## config.mk

```make
export PLATFORM = asap7
export DESIGN_NAME = load_store_unit
export DESIGN_NICKNAME = d
export VERILOG_FILES = /design/src/rtl/lsu_pkg.sv /design/src/rtl/load_align.sv /design/src/rtl/load_store_unit.sv
export SDC_FILE = /design/constraint.sdc
export NUM_CORES = 1
export LEC_CHECK = 0
export BUFFER_PORTS_ARGS = -buffer_cell BUFx2_ASAP7_75t_R
export CAP_MARGIN = 0
export CORE_ASPECT_RATIO = 0.7
export CORE_MARGIN = 1.5
export CORE_UTILIZATION = 26
export CORNER = BC
export CTS_CLUSTER_SIZE = 40
export DETAILED_ROUTE_END_ITERATION = 16
export GPL_ROUTABILITY_DRIVEN = 0
export SETUP_SLACK_MARGIN = 20.0
export SYNTH_ARGS = -nofsm -noshare
export SYNTH_HDL_FRONTEND = slang
export SYNTH_SLANG_ARGS = --single-unit
```

## constraint.sdc

```tcl
# times in ps, capacitances in fF
create_clock -name clk -period 270 [get_ports clk]
set_clock_uncertainty 15 [all_clocks]
set_input_delay 27 -clock clk [delete_from_list [all_inputs] [get_ports clk]]
set_output_delay 27 -clock clk [all_outputs]
set_load 5 [all_outputs]
```

## src/rtl/lsu_pkg.sv

```systemverilog
// lsu_pkg: shared FSM states, RV32I width codes and store/alignment helpers for the load/store unit
package lsu_pkg;
  typedef enum logic [1:0] {IDLE, ACCESS, WB} state_t;
  localparam logic [2:0] F3_B  = 3'b000;
  localparam logic [2:0] F3_H  = 3'b001;
  localparam logic [2:0] F3_W  = 3'b010;
  localparam logic [2:0] F3_BU = 3'b100;
  localparam logic [2:0] F3_HU = 3'b101;
  function automatic logic f3_legal(input logic store, input logic [2:0] f3);
    return store ? (f3 == F3_B || f3 == F3_H || f3 == F3_W)
                 : (f3 == F3_B || f3 == F3_H || f3 == F3_W || f3 == F3_BU || f3 == F3_HU);
  endfunction
  function automatic logic f3_aligned(input logic [2:0] f3, input logic [1:0] a);
    return f3[1:0] == 2'b01 ? !a[0] : f3[1:0] == 2'b10 ? a == 2'b00 : 1'b1;
  endfunction
  function automatic logic [3:0] st_mask(input logic [2:0] f3, input logic [1:0] a);
    return f3[1:0] == 2'b00 ? 4'b0001 << a : f3[1:0] == 2'b01 ? 4'b0011 << a : 4'b1111;
  endfunction
  function automatic logic [31:0] st_data(input logic [2:0] f3, input logic [31:0] d);
    return f3[1:0] == 2'b00 ? {4{d[7:0]}} : f3[1:0] == 2'b01 ? {2{d[15:0]}} : d;
  endfunction
endpackage

```

## src/rtl/load_align.sv

```systemverilog
// load_align: selects the addressed byte/half lane of a load word and sign- or zero-extends it
module load_align
  import lsu_pkg::*;
(
  input  logic [31:0] rdata,
  input  logic [1:0]  off,
  input  logic [2:0]  funct3,
  output logic [31:0] result
);
  logic [31:0] sh;
  logic [7:0]  b;
  logic [15:0] h;
  assign sh = rdata >> {off, 3'b000};
  assign b  = sh[7:0];
  assign h  = sh[15:0];
  assign result = funct3 == F3_B  ? {{24{b[7]}}, b}  :
                  funct3 == F3_BU ? {24'b0, b}       :
                  funct3 == F3_H  ? {{16{h[15]}}, h} :
                  funct3 == F3_HU ? {16'b0, h}       : rdata;
endmodule

```

## src/rtl/load_store_unit.sv

```systemverilog
// load_store_unit: RV32I data-memory access FSM with store lane masking, load alignment and bus timeout
module load_store_unit
  import lsu_pkg::*;
#(
  parameter int TIMEOUT = 16
) (
  input  logic        clk,
  input  logic        rst,
  input  logic        valid_i,
  input  logic        is_load,
  input  logic        is_store,
  input  logic [2:0]  funct3,
  input  logic [31:0] addr,
  input  logic [31:0] store_data,
  input  logic [4:0]  rd,
  output logic        mem_req,
  output logic        mem_we,
  output logic [31:0] mem_addr,
  output logic [31:0] mem_wdata,
  output logic [3:0]  mem_wmask,
  input  logic        mem_ack,
  input  logic [31:0] mem_rdata,
  output logic        stall,
  output logic        rg_wr,
  output logic [4:0]  waddr,
  output logic [31:0] wdata,
  output logic        misaligned,
  output logic        illegal,
  output logic        bus_err
);
  localparam int CW = $clog2(TIMEOUT + 1);
  localparam logic [CW-1:0] TMAX = CW'(TIMEOUT - 1);
  state_t state, nxt;
  logic [CW-1:0] cnt;
  logic [31:0] a_q, d_q, ld_q, ld_val;
  logic [2:0]  f3_q;
  logic [4:0]  rd_q;
  logic        st_q, req, legal, aligned, start, in_idle, in_acc, in_wb, tmo;
  assign in_idle = state == IDLE;
  assign in_acc  = state == ACCESS;
  assign in_wb   = state == WB;
  assign req     = in_idle & valid_i & (is_load | is_store);
  assign legal   = f3_legal(is_store, funct3);
  assign aligned = f3_aligned(funct3, addr[1:0]);
  assign start   = req & legal & aligned;
  assign tmo     = in_acc & !mem_ack & (cnt == TMAX);
  assign illegal    = req & !legal;
  assign misaligned = req & legal & !aligned;
  assign bus_err    = tmo;
  assign stall      = start | (in_acc & !(mem_ack & st_q) & !tmo);
  assign mem_req    = in_acc;
  assign mem_we     = in_acc & st_q;
  assign mem_addr   = in_acc ? {a_q[31:2], 2'b00} : '0;
  assign mem_wmask  = mem_we ? st_mask(f3_q, a_q[1:0]) : '0;
  assign mem_wdata  = mem_we ? st_data(f3_q, d_q) : '0;
  assign rg_wr      = in_wb & (rd_q != 5'd0);
  assign waddr      = in_wb ? rd_q : '0;
  assign wdata      = in_wb ? ld_q : '0;
  load_align u_align (
    .rdata (mem_rdata),
    .off   (a_q[1:0]),
    .funct3(f3_q),
    .result(ld_val)
  );
  // state register, request latch, wait counter and load capture
  always_ff @(posedge clk) begin
    if (rst) begin
      state <= IDLE;
      cnt   <= '0;
      a_q   <= '0;
      d_q   <= '0;
      ld_q  <= '0;
      f3_q  <= '0;
      rd_q  <= '0;
      st_q  <= 1'b0;
    end else begin
      state <= nxt;
      if (start) begin
        a_q  <= addr;
        d_q  <= store_data;
        f3_q <= funct3;
        rd_q <= rd;
        st_q <= is_store;
        cnt  <= '0;
      end else if (in_acc && !mem_ack) begin
        cnt <= cnt + 1'b1;
      end
      if (in_acc && mem_ack && !st_q) ld_q <= ld_val;
    end
  end
  // next state: stores finish on ack, loads detour through WB, timeouts abandon the access
  always_comb begin
    nxt = state;
    nxt = in_idle ? (start ? ACCESS : IDLE) :
          in_acc  ? (mem_ack ? (st_q ? IDLE : WB) : (tmo ? IDLE : ACCESS)) : IDLE;
  end
endmodule

```

==> flow_summary.json, run 1 <==
{
  "status": "finished, final reports clean",
  "synth_compound_area_frac": 0.2646,
  "required_ps": 228,
  "fmax_mhz": 3915,
  "grt_use_m2": 0.1639,
  "die_w_um": 25.04,
  "die_area_um2": 461.2,
  "syn_area_um2": 88.37,
  "path_class": "reg -> out",
  "layout.cells.non_filler": 1190,
  "ys_types": 34,
  "setup_tns_ps": 0,
  "combPwrFrac": 0.230,
  "rr_startpoint": "state[1]",
  "netlist.area_leader.share": 0.3696,
  "initial_core_util": 0.2659,
  "grtUsageTotal": 0.07054,
  "switching_power_mw": 0.4345,
  "slew_headroom": 0.7700,
  "root_buffer": "BUFx8",
  "synth_top_cells_by_area": "DFFHQNx1 37%, OA211x2 16%, NAND2x1 12%, NOR2x1 8.6%, BUFx2 4.1%",
  "diodes": 0,
  "numPortBuffers": 219,
  "die_h_um": 18.42,
  "grt_max_degree": 43,
  "hold_path.startpoint": "mem_rdata[7]",
  "ys_warn_count": 1,
  "dpl_cell_area_um2": 104.9,
  "synth_simple_gate_area_share": 0.2872,
  "dp_hpwl_mm": 2.002,
  "vdd_drop_max_mv": 5.831,
  "cts_tree": "built",
  "crit_start": "state[1]",
  "grt_pass1_wl_mm": 4.082,
  "r2r-end": "d_q[15]",
  "wl_m4_um": 351,
  "cap_violations": 0,
  "synth_commonest_cells": "125 x OA211x2, 121 x NAND2x1, 112 x DFFHQNx1",
  "hold_path_class": "in -> reg",
  "synth_most_common_cell": "OA211x2",
  "post-place-cells": 978,
  "htree_num_levels": 3,
  "m3_usage": 0.1226,
  "slew_viol_final": 0,
  "finalSetupViolCount": 0,
  "cp_data_arrival_time_ps": 213,
  "reg2reg_depth": 8,
  "syn_inst": 688,
  "fin_area_um2": 125.4,
  "drtIter0Drc": 288,
  "ys_seq_area_frac": 0.3696,
  "drt_pass1_iterations": 4,
  "clk_path_buf_depth": 2,
  "io_pins": 222,
  "worst-path-max-fanout": 2,
  "critPathMaxStageDelay_ps": 45,
  "rrSetupSlack_ps": 15,
  "async_flop_share": 0,
  "p_seq_frac": 0.460,
  "crit_path_end_kind": "primary output",
  "cts_sinks": 112,
  "hold_path_depth": 3,
  "finalHoldViolations": 0,
  "drive_above_1_share": 0.5937,
  "fillers": 1571,
  "power_density_mw_per_mm2": 12370,
  "grt_overflow": 0,
  "vias": 8275,
  "synthAdderAreaFrac": 0,
  "p_sw_frac": 0.2800,
  "core_um2": 332.3,
  "synth-main-ff-cell": "DFFHQNx1",
  "internal-power_mw": 1.117,
  "cts-buffers-inserted": 9,
  "clk_latency_ps": 45,
  "worstPathCellList": "BUFx3 > OA211x2 > NAND2x1 > OR4x2 > OA21x2 > NAND2x1 > BUFx3",
  "post-route-period-util": 0.9461,
  "finalNetCount": 1183,
  "synth_comb_area_leader": "simple AND/OR/NAND/NOR gates",
  "leakagePower_nw": 84.50,
  "min_to": "ld_q[7]",
  "rsz0062_at_grt": "yes",
  "p_total_mw": 1.551,
  "cp_slowest_cell": "DFFHQNx1",
  "ys_ff_latch": 112,
  "routed-wl-m3_mm": 1.215,
  "viasPerCell": 6.954,
  "wl_per_cell_um": 2.404,
  "wl_m2_mm": 1.141,
  "ant_nets": 0,
  "use_m4": 0.03675,
  "grt_pass1_vias": 7511,
  "area_delta_synth_final_pct": 41.92,
  "power_frac_clock": 0.310,
  "synth_area_per_cell_um2": 0.1284,
  "routed_wl_mm": 2.861,
  "synthXorXnorAreaFrac": 0.005445,
  "post-route-min-period_ps": 255.4,
  "drc_errors": 0,
  "clk_pin_slew_ps": 17,
  "yosysTopAreaCell": "DFFHQNx1",
  "rows": 56,
  "tightest_slew_ps": 73.61,
  "busiest_layer": "M2",
  "critPathLaunchType": "flop"
}
## power by group through the flow
stage	registers (mW)	clock network, mW	logic (mW)
2_1_floorplan	0.729	0	0.223
3_3_place_gp	0.735	0	0.279
3_5_place_dp	0.735	0	0.280
4_1_cts	0.713	0.492	0.337
5_1_grt	0.715	0.510	0.373
6_report	0.713	0.482	0.357
## logic make-up after synthesis
group           Yosys count
buf+inv                  89
xor+xnor                  3
simple gates            281
flops                   112
other cells               1
compound gates          202
## per-stage QoR
stage | util | setup slack (ps) | hold WS, ps
global placement | 0.3157 | 33.37 | 33.34
CTS | 0.3618 | 11.27 | 0.001506
detailed placement | 0.3157 | 30.40 | 33.28
floorplan | - | 53.42 | 23.08
finish | 0.3774 | 14.56 | 2.998
global route | 0.3774 | 5.160 | 0.05091
## registers in the layout (all words and copies together) (netlist names)
signal  count
d_q        32
f3_q        3
st_q        1
cnt         5
state       2
a_q        32
ld_q       32
rd_q        5
## metal layers
layer	vias to the layer above	part of all wire
M1	3182	-
M2	4372	0.40
M3	574	0.42
M4	145	0.12
M5	2	0.053
M6	0	0
M7	-	0
## repair_timing
item,in CTS,in global routing
setup buffers,7,17
gates resized for setup,18,82
endpoints found under the hold margin,89,8
gates cloned,0,7
setup endpoints to repair,100,107
hold buffers,157,8
pin swaps,2,10
## final cells by class
cell class | instances | area, um^2 | share of cell area
Inverter | 21 | 1.079 | 0.008603
Timing Repair Buffer | 439 | 35.62 | 0.2840
Timing Repair inverter | 2 | 0.1458 | 0.001163
Sequential cell | 112 | 32.72 | 0.2609
Tie cell | 2 | 0.08748 | 0.0006975
Clock inverter | 4 | 0.5686 | 0.004534
Clock buffer | 12 | 2.362 | 0.01883
Tap cell | 112 | 3.266 | 0.02604
Multi-Input combinational cell | 486 | 49.57 | 0.3953
## layout by cell type, fill, tap and decap left out, types with 2 or more instances in the layout
master and n:
AND2x2 19, AND3x1 5, AND4x1 11, AO21x1 37, AO221x1 8, AO22x1 9, AO32x1 7, AOI211x1 8
AOI21x1 3, BUFx10 2, BUFx12f 3, BUFx2 366, BUFx3 34, BUFx4f 6, BUFx6f 28, BUFx8 9
DFFHQNx1 108, DFFHQNx2 4, INVx1 13, INVx2 6, INVx3 5, NAND2x1 118, NAND2x2 4, NOR2x1 85
NOR2x2 2, OA211x2 125, OA21x2 3, OR2x2 10, OR3x1 19, OR5x1 2, TIELOx1 2, XOR2x2 2
## how the worst max path moves through the flow
stage / endpoint / slack (ps) / cells past startpoint
after floorplan: stall / 53 / 7
after global placement: d_q[17] / 33 / 7
after detailed placement: a_q[18] / 30 / 7
after CTS: stall / 11 / 7
after global routing: stall / 5 / 7
final: stall / 15 / 7
## critical path: cells and delay by family (launching register included)
family	cells	cell delay, ps
flops	1	45
simple gates	3	44
buf+inv	2	39
compound gates	2	38
Note: power is estimated with default switching activity, not from simulation.
==> run 2, diff against run 1 <==
PLACE_DENSITY = 0.52   (was default)
==> flow_summary.json, run 2 (synthesis results as in run 1) <==
{
  "cts-buffers-inserted": 9,
  "drt_pass1_iterations": 4,
  "io_pins": 222,
  "post-route-period-util": 0.9073,
  "root_buffer": "BUFx8",
  "grt_max_degree": 68,
  "cp_data_arrival_time_ps": 203,
  "tightest_slew_ps": 154.3,
  "cp_slowest_cell": "DFFHQNx2",
  "cap_violations": 0,
  "clk_path_buf_depth": 2,
  "worstPathCellList": "OR3x2 > INVx4 > OA211x2 > BUFx2",
  "vias": 8104,
  "wl_m4_um": 294,
  "initial_core_util": 0.2659,
  "crit_path_end_kind": "primary output",
  "clk_latency_ps": 45,
  "power_density_mw_per_mm2": 12570,
  "die_area_um2": 461.2,
  "slew_viol_final": 0,
  "routed_wl_mm": 2.780,
  "grt_pass1_wl_mm": 4.102,
  "hold_path_class": "in -> reg",
  "finalNetCount": 1179,
  "vdd_drop_max_mv": 3.950,
  "drive_above_1_share": 0.5931,
  "viasPerCell": 6.833,
  "wl_m2_mm": 1.132,
  "status": "finished, final reports clean",
  "diodes": 0,
  "setup_tns_ps": 0,
  "dp_hpwl_mm": 2.003,
  "worst-path-max-fanout": 9,
  "die_w_um": 25.04,
  "final_cell_mix": "370 x BUFx2, 125 x OA211x2, 118 x NAND2x1, 106 x DFFHQNx1, 86 x NOR2x1",
  "grt_overflow": 0,
  "critPathMaxStageDelay_ps": 52,
  "slew_headroom": 0.5179,
  "rows": 56,
  "ant_nets": 0,
  "final_common_cell": "BUFx2",
  "clk_pin_slew_ps": 17,
  "post-route-min-period_ps": 245.0,
  "die_h_um": 18.42,
  "path_buf_inv": 2,
  "finalSetupViolCount": 0,
  "drtIter0Drc": 181,
  "cts_tree": "built",
  "routed-wl-m3_mm": 1.199,
  "fillers": 1647,
  "core_um2": 332.3,
  "rsz0062_at_grt": "yes",
  "grt_pass1_vias": 7519,
  "area_delta_synth_final_pct": 40.44,
  "dp_slack_ps": 30.65,
  "critPathLaunchType": "flop",
  "path_delay_family": "flip-flops",
  "grtUsageTotal": 0.07048,
  "finalHoldViolations": 0,
  "wl_per_cell_um": 2.344,
  "largestRegisters": "a_q x32, d_q x32, ld_q x32",
  "leakagePower_nw": 81.95,
  "drc_errors": 0,
  "required_ps": 228,
  "cts_sinks": 112,
  "htree_num_levels": 3,
  "numPortBuffers": 219,
  "fmax_mhz": 4082,
  "path_class": "reg -> out",
  "fin_ws_ps": 25.02
}
[run 2: cell types whose count changed in the layout (fill, tap and decap cells not counted), moves of 2 or more]
| cell | change |
|---|---|
| BUFx3 | +3 |
| BUFx6f | -7 |
| DFFHQNx1 | -2 |
| BUFx2 | +4 |
| BUFx10 | -2 |
| INVx6 | +2 |
| BUFx4f | +2 |
| INVx3 | -3 |
| DFFHQNx2 | +2 |
[run 2: timing repair]
item	CTS	global route
hold buffers	165	3
hold endpoints to repair	94	3
cloned	1	4
setup buffers	8	9
endpoints found under the setup margin	70	87
gates resized for setup	21	51
pin swaps	2	8
[run 2: power by group]
part	switching (mW)	internal (mW)	leakage [nW]
logic	0.161	0.194	60.8
clock network	0.239	0.253	2.51
registers	0.0354	0.678	18.6
[run 2: stage by stage]
stage                     hold WS (ps)  cell area (um^2)  power, mW  utilization  instances
after floorplan                  23.08             88.41     0.9518            -        689
after global placement           34.41             105.1      1.018       0.3164        980
after detailed placement         34.51             105.1      1.018       0.3164        980
after CTS                       0.1383             121.5      1.563       0.3657       1170
after global routing             1.800             124.1      1.605       0.3735       1186
final                            3.654             124.1      1.560       0.3735       1186
[run 2: worst paths after layout]
kind,slack (ps),cells after the start,from,end
setup / recovery,25,4,state[0],mem_wdata[21]
hold reg to reg,37,2,cnt[1],cnt[1]
hold / removal,4,3,mem_rdata[7],ld_q[7]
setup reg to reg,36,7,state[1],d_q[23]
[run 2: per-layer routing]
metal | GRT usage | share of wire | vias to the layer above
M3 | 0.1247 | 0.43 | 474
M6 | 0 | 0 | 0
M1 | - | - | 3174
M5 | 0.02446 | 0.055 | 0
M4 | 0.03507 | 0.11 | 149
M2 | 0.1636 | 0.41 | 4307
M7 | 0 | 0 | -
[run 2: cell type report]
cell class	instances	area, um^2	area share
timing repair buffer	436	34.50	0.2780
inverter	21	1.108	0.008929
multi-input combinational	486	49.51	0.3990
sequential	112	32.75	0.2639
tap	112	3.266	0.02632
timing repair inverter	1	0.07290	0.0005874
clock inverter	3	0.3353	0.002702
tie	2	0.08748	0.0007049
clock buffer	13	2.479	0.01997
[run 2: tightest hold or removal path, stage by stage]
cell and delay [ps]:
BUFx2 12, AO21x1 14, OA211x2 21
==> run 3, diff against run 2 <==
==> constraint.sdc (replaced) <==
# times in ps, capacitances in fF
create_clock -name clk -period 270 [get_ports clk]
set_clock_uncertainty 15 [all_clocks]
set_input_delay 13.5 -clock clk [delete_from_list [all_inputs] [get_ports clk]]
set_output_delay 13.5 -clock clk [all_outputs]
set_load 5 [all_outputs]
==> flow_summary.json, run 3 (synthesis results as in run 1) <==
{
  "dp_slack_ps": 36.42,
  "die_w_um": 25.04,
  "grtUsageTotal": 0.07081,
  "root_buffer": "BUFx8",
  "cts_sinks": 112,
  "cp_data_arrival_time_ps": 219,
  "rrSetupSlack_ps": 24,
  "ant_nets": 0,
  "post-route-min-period_ps": 247.0,
  "grt_pass1_vias": 7663,
  "grt_overflow": 0,
  "slew_headroom": 0.7050,
  "clk_latency_ps": 44,
  "rr_startpoint": "state[1]",
  "cap_violations": 0,
  "fin_ws_ps": 22.95,
  "htree_num_levels": 3,
  "drt_pass1_iterations": 4,
  "routed_wl_mm": 2.875,
  "drive_above_1_share": 0.6260,
  "io_pins": 222,
  "final_common_cell": "BUFx2",
  "final_cell_mix": "470 x BUFx2, 125 x OA211x2, 119 x NAND2x1, 109 x DFFHQNx1, 84 x NOR2x1",
  "crit_start": "state[1]",
  "clk_path_buf_depth": 2,
  "path_class": "reg -> out",
  "rsz0062_at_grt": "yes",
  "diodes": 0,
  "slew_viol_final": 0,
  "drtIter0Drc": 196,
  "finalHoldViolations": 0,
  "dp_hpwl_mm": 1.965,
  "vias": 8544,
  "hold_path_class": "in -> reg",
  "power_density_mw_per_mm2": 12570,
  "required_ps": 242,
  "drc_errors": 0,
  "fin_hold_ws_ps": 2.879,
  "cts-buffers-inserted": 9,
  "leakagePower_nw": 89.13,
  "viasPerCell": 6.618,
  "fillers": 1665,
  "largestRegisters": "a_q x32, d_q x32, ld_q x32",
  "vdd_drop_max_mv": 4.690,
  "crit_path_end_kind": "primary output",
  "layout.cells.non_filler": 1291,
  "core_um2": 332.3,
  "finalNetCount": 1284,
  "setup_tns_ps": 0,
  "wl_per_cell_um": 2.227,
  "initial_core_util": 0.2659,
  "grt_pass1_wl_mm": 4.123,
  "rows": 56,
  "p_total_mw": 1.665,
  "clk_pin_slew_ps": 17,
  "numPortBuffers": 219,
  "worst-path-max-fanout": 5,
  "post-route-period-util": 0.9150,
  "r2r-end": "d_q[3]",
  "reg2reg_depth": 8,
  "post-place-cells": 978,
  "die_h_um": 18.42,
  "cts_tree": "built",
  "critPathLaunchType": "flop",
  "area_delta_synth_final_pct": 49.93,
  "status": "finished, final reports clean",
  "tightest_slew_ps": 94.41,
  "fmax_mhz": 4048,
  "crit_end": "mem_wdata[25]",
  "grt_max_degree": 60,
  "finalSetupViolCount": 0,
  "die_area_um2": 461.2
}
==> run 3: worst min-delay path by stage <==
stage | start | to | slack [ps] | cells after the start
5_1_grt | mem_rdata[18] | ld_q[18] | 0.2 | 4
6_report | mem_rdata[18] | ld_q[18] | 3 | 4
2_1_floorplan | addr[0] | a_q[0] | 10 | 1
3_5_place_dp | store_data[5] | d_q[5] | 21 | 2
3_3_place_gp | addr[17] | a_q[17] | 21 | 2
4_1_cts | funct3[1] | f3_q[1] | -22 | 2
==> run 3: metrics by stage <==
step / cell area (um^2) / utilization
final: 132.5 / 0.3987
after CTS: 123.8 / 0.3725
after floorplan: 88.41 / -
after global placement: 105.0 / 0.3159
after detailed placement: 105.0 / 0.3159
after global routing: 132.5 / 0.3987
==> run 3: cell type report <==
| type | count | area (um^2) | share of cell area |
|---|---|---|---|
| multi-input cells | 486 | 49.57 | 0.3742 |
| repair buffers | 542 | 42.47 | 0.3206 |
| flip-flops and latches | 112 | 32.70 | 0.2468 |
| clock buffers | 15 | 3.266 | 0.02465 |
| well taps | 112 | 3.266 | 0.02465 |
| inverters | 21 | 1.050 | 0.007923 |
| tie cells | 2 | 0.08748 | 0.0006603 |
| clock inverters | 1 | 0.07290 | 0.0005502 |
==> run 3: critical path, cell delays in order, from the launching register on <==
cell	delay, ps
DFFHQNx1	40
BUFx3	15
BUFx6f	12
INVx3	5
OR3x2	31
BUFx6f	19
BUFx12f	13
AOI211x1	14
BUFx3	21
==> run 3: power by group <==
| group | leakage [nW] | switching [mW] | internal, mW | total, mW |
|---|---|---|---|---|
| Sequential | 18.5 | 0.0363 | 0.678 | 0.714 |
| Clock | 3.10 | 0.228 | 0.335 | 0.563 |
| Combinational | 67.5 | 0.168 | 0.220 | 0.387 |
==> run 3: what timing repair did <==
action                     CTS  global route
pin swaps                    1             5
resized for setup           11            60
setup buffers                4            12
setup endpoints to repair   77            95
hold endpoints to repair   108            51
hold buffers               201            75
gates cloned                 1             4
==> run 3: routing by layer <==
metal  vias up  wire (um)  track usage
M1        3384          -            -
M2        4507       1187       0.1646
M3         496       1233       0.1251
M4         157        278      0.03154
M5           0        177      0.02838
M6           0          0            0
M7           -          0            0
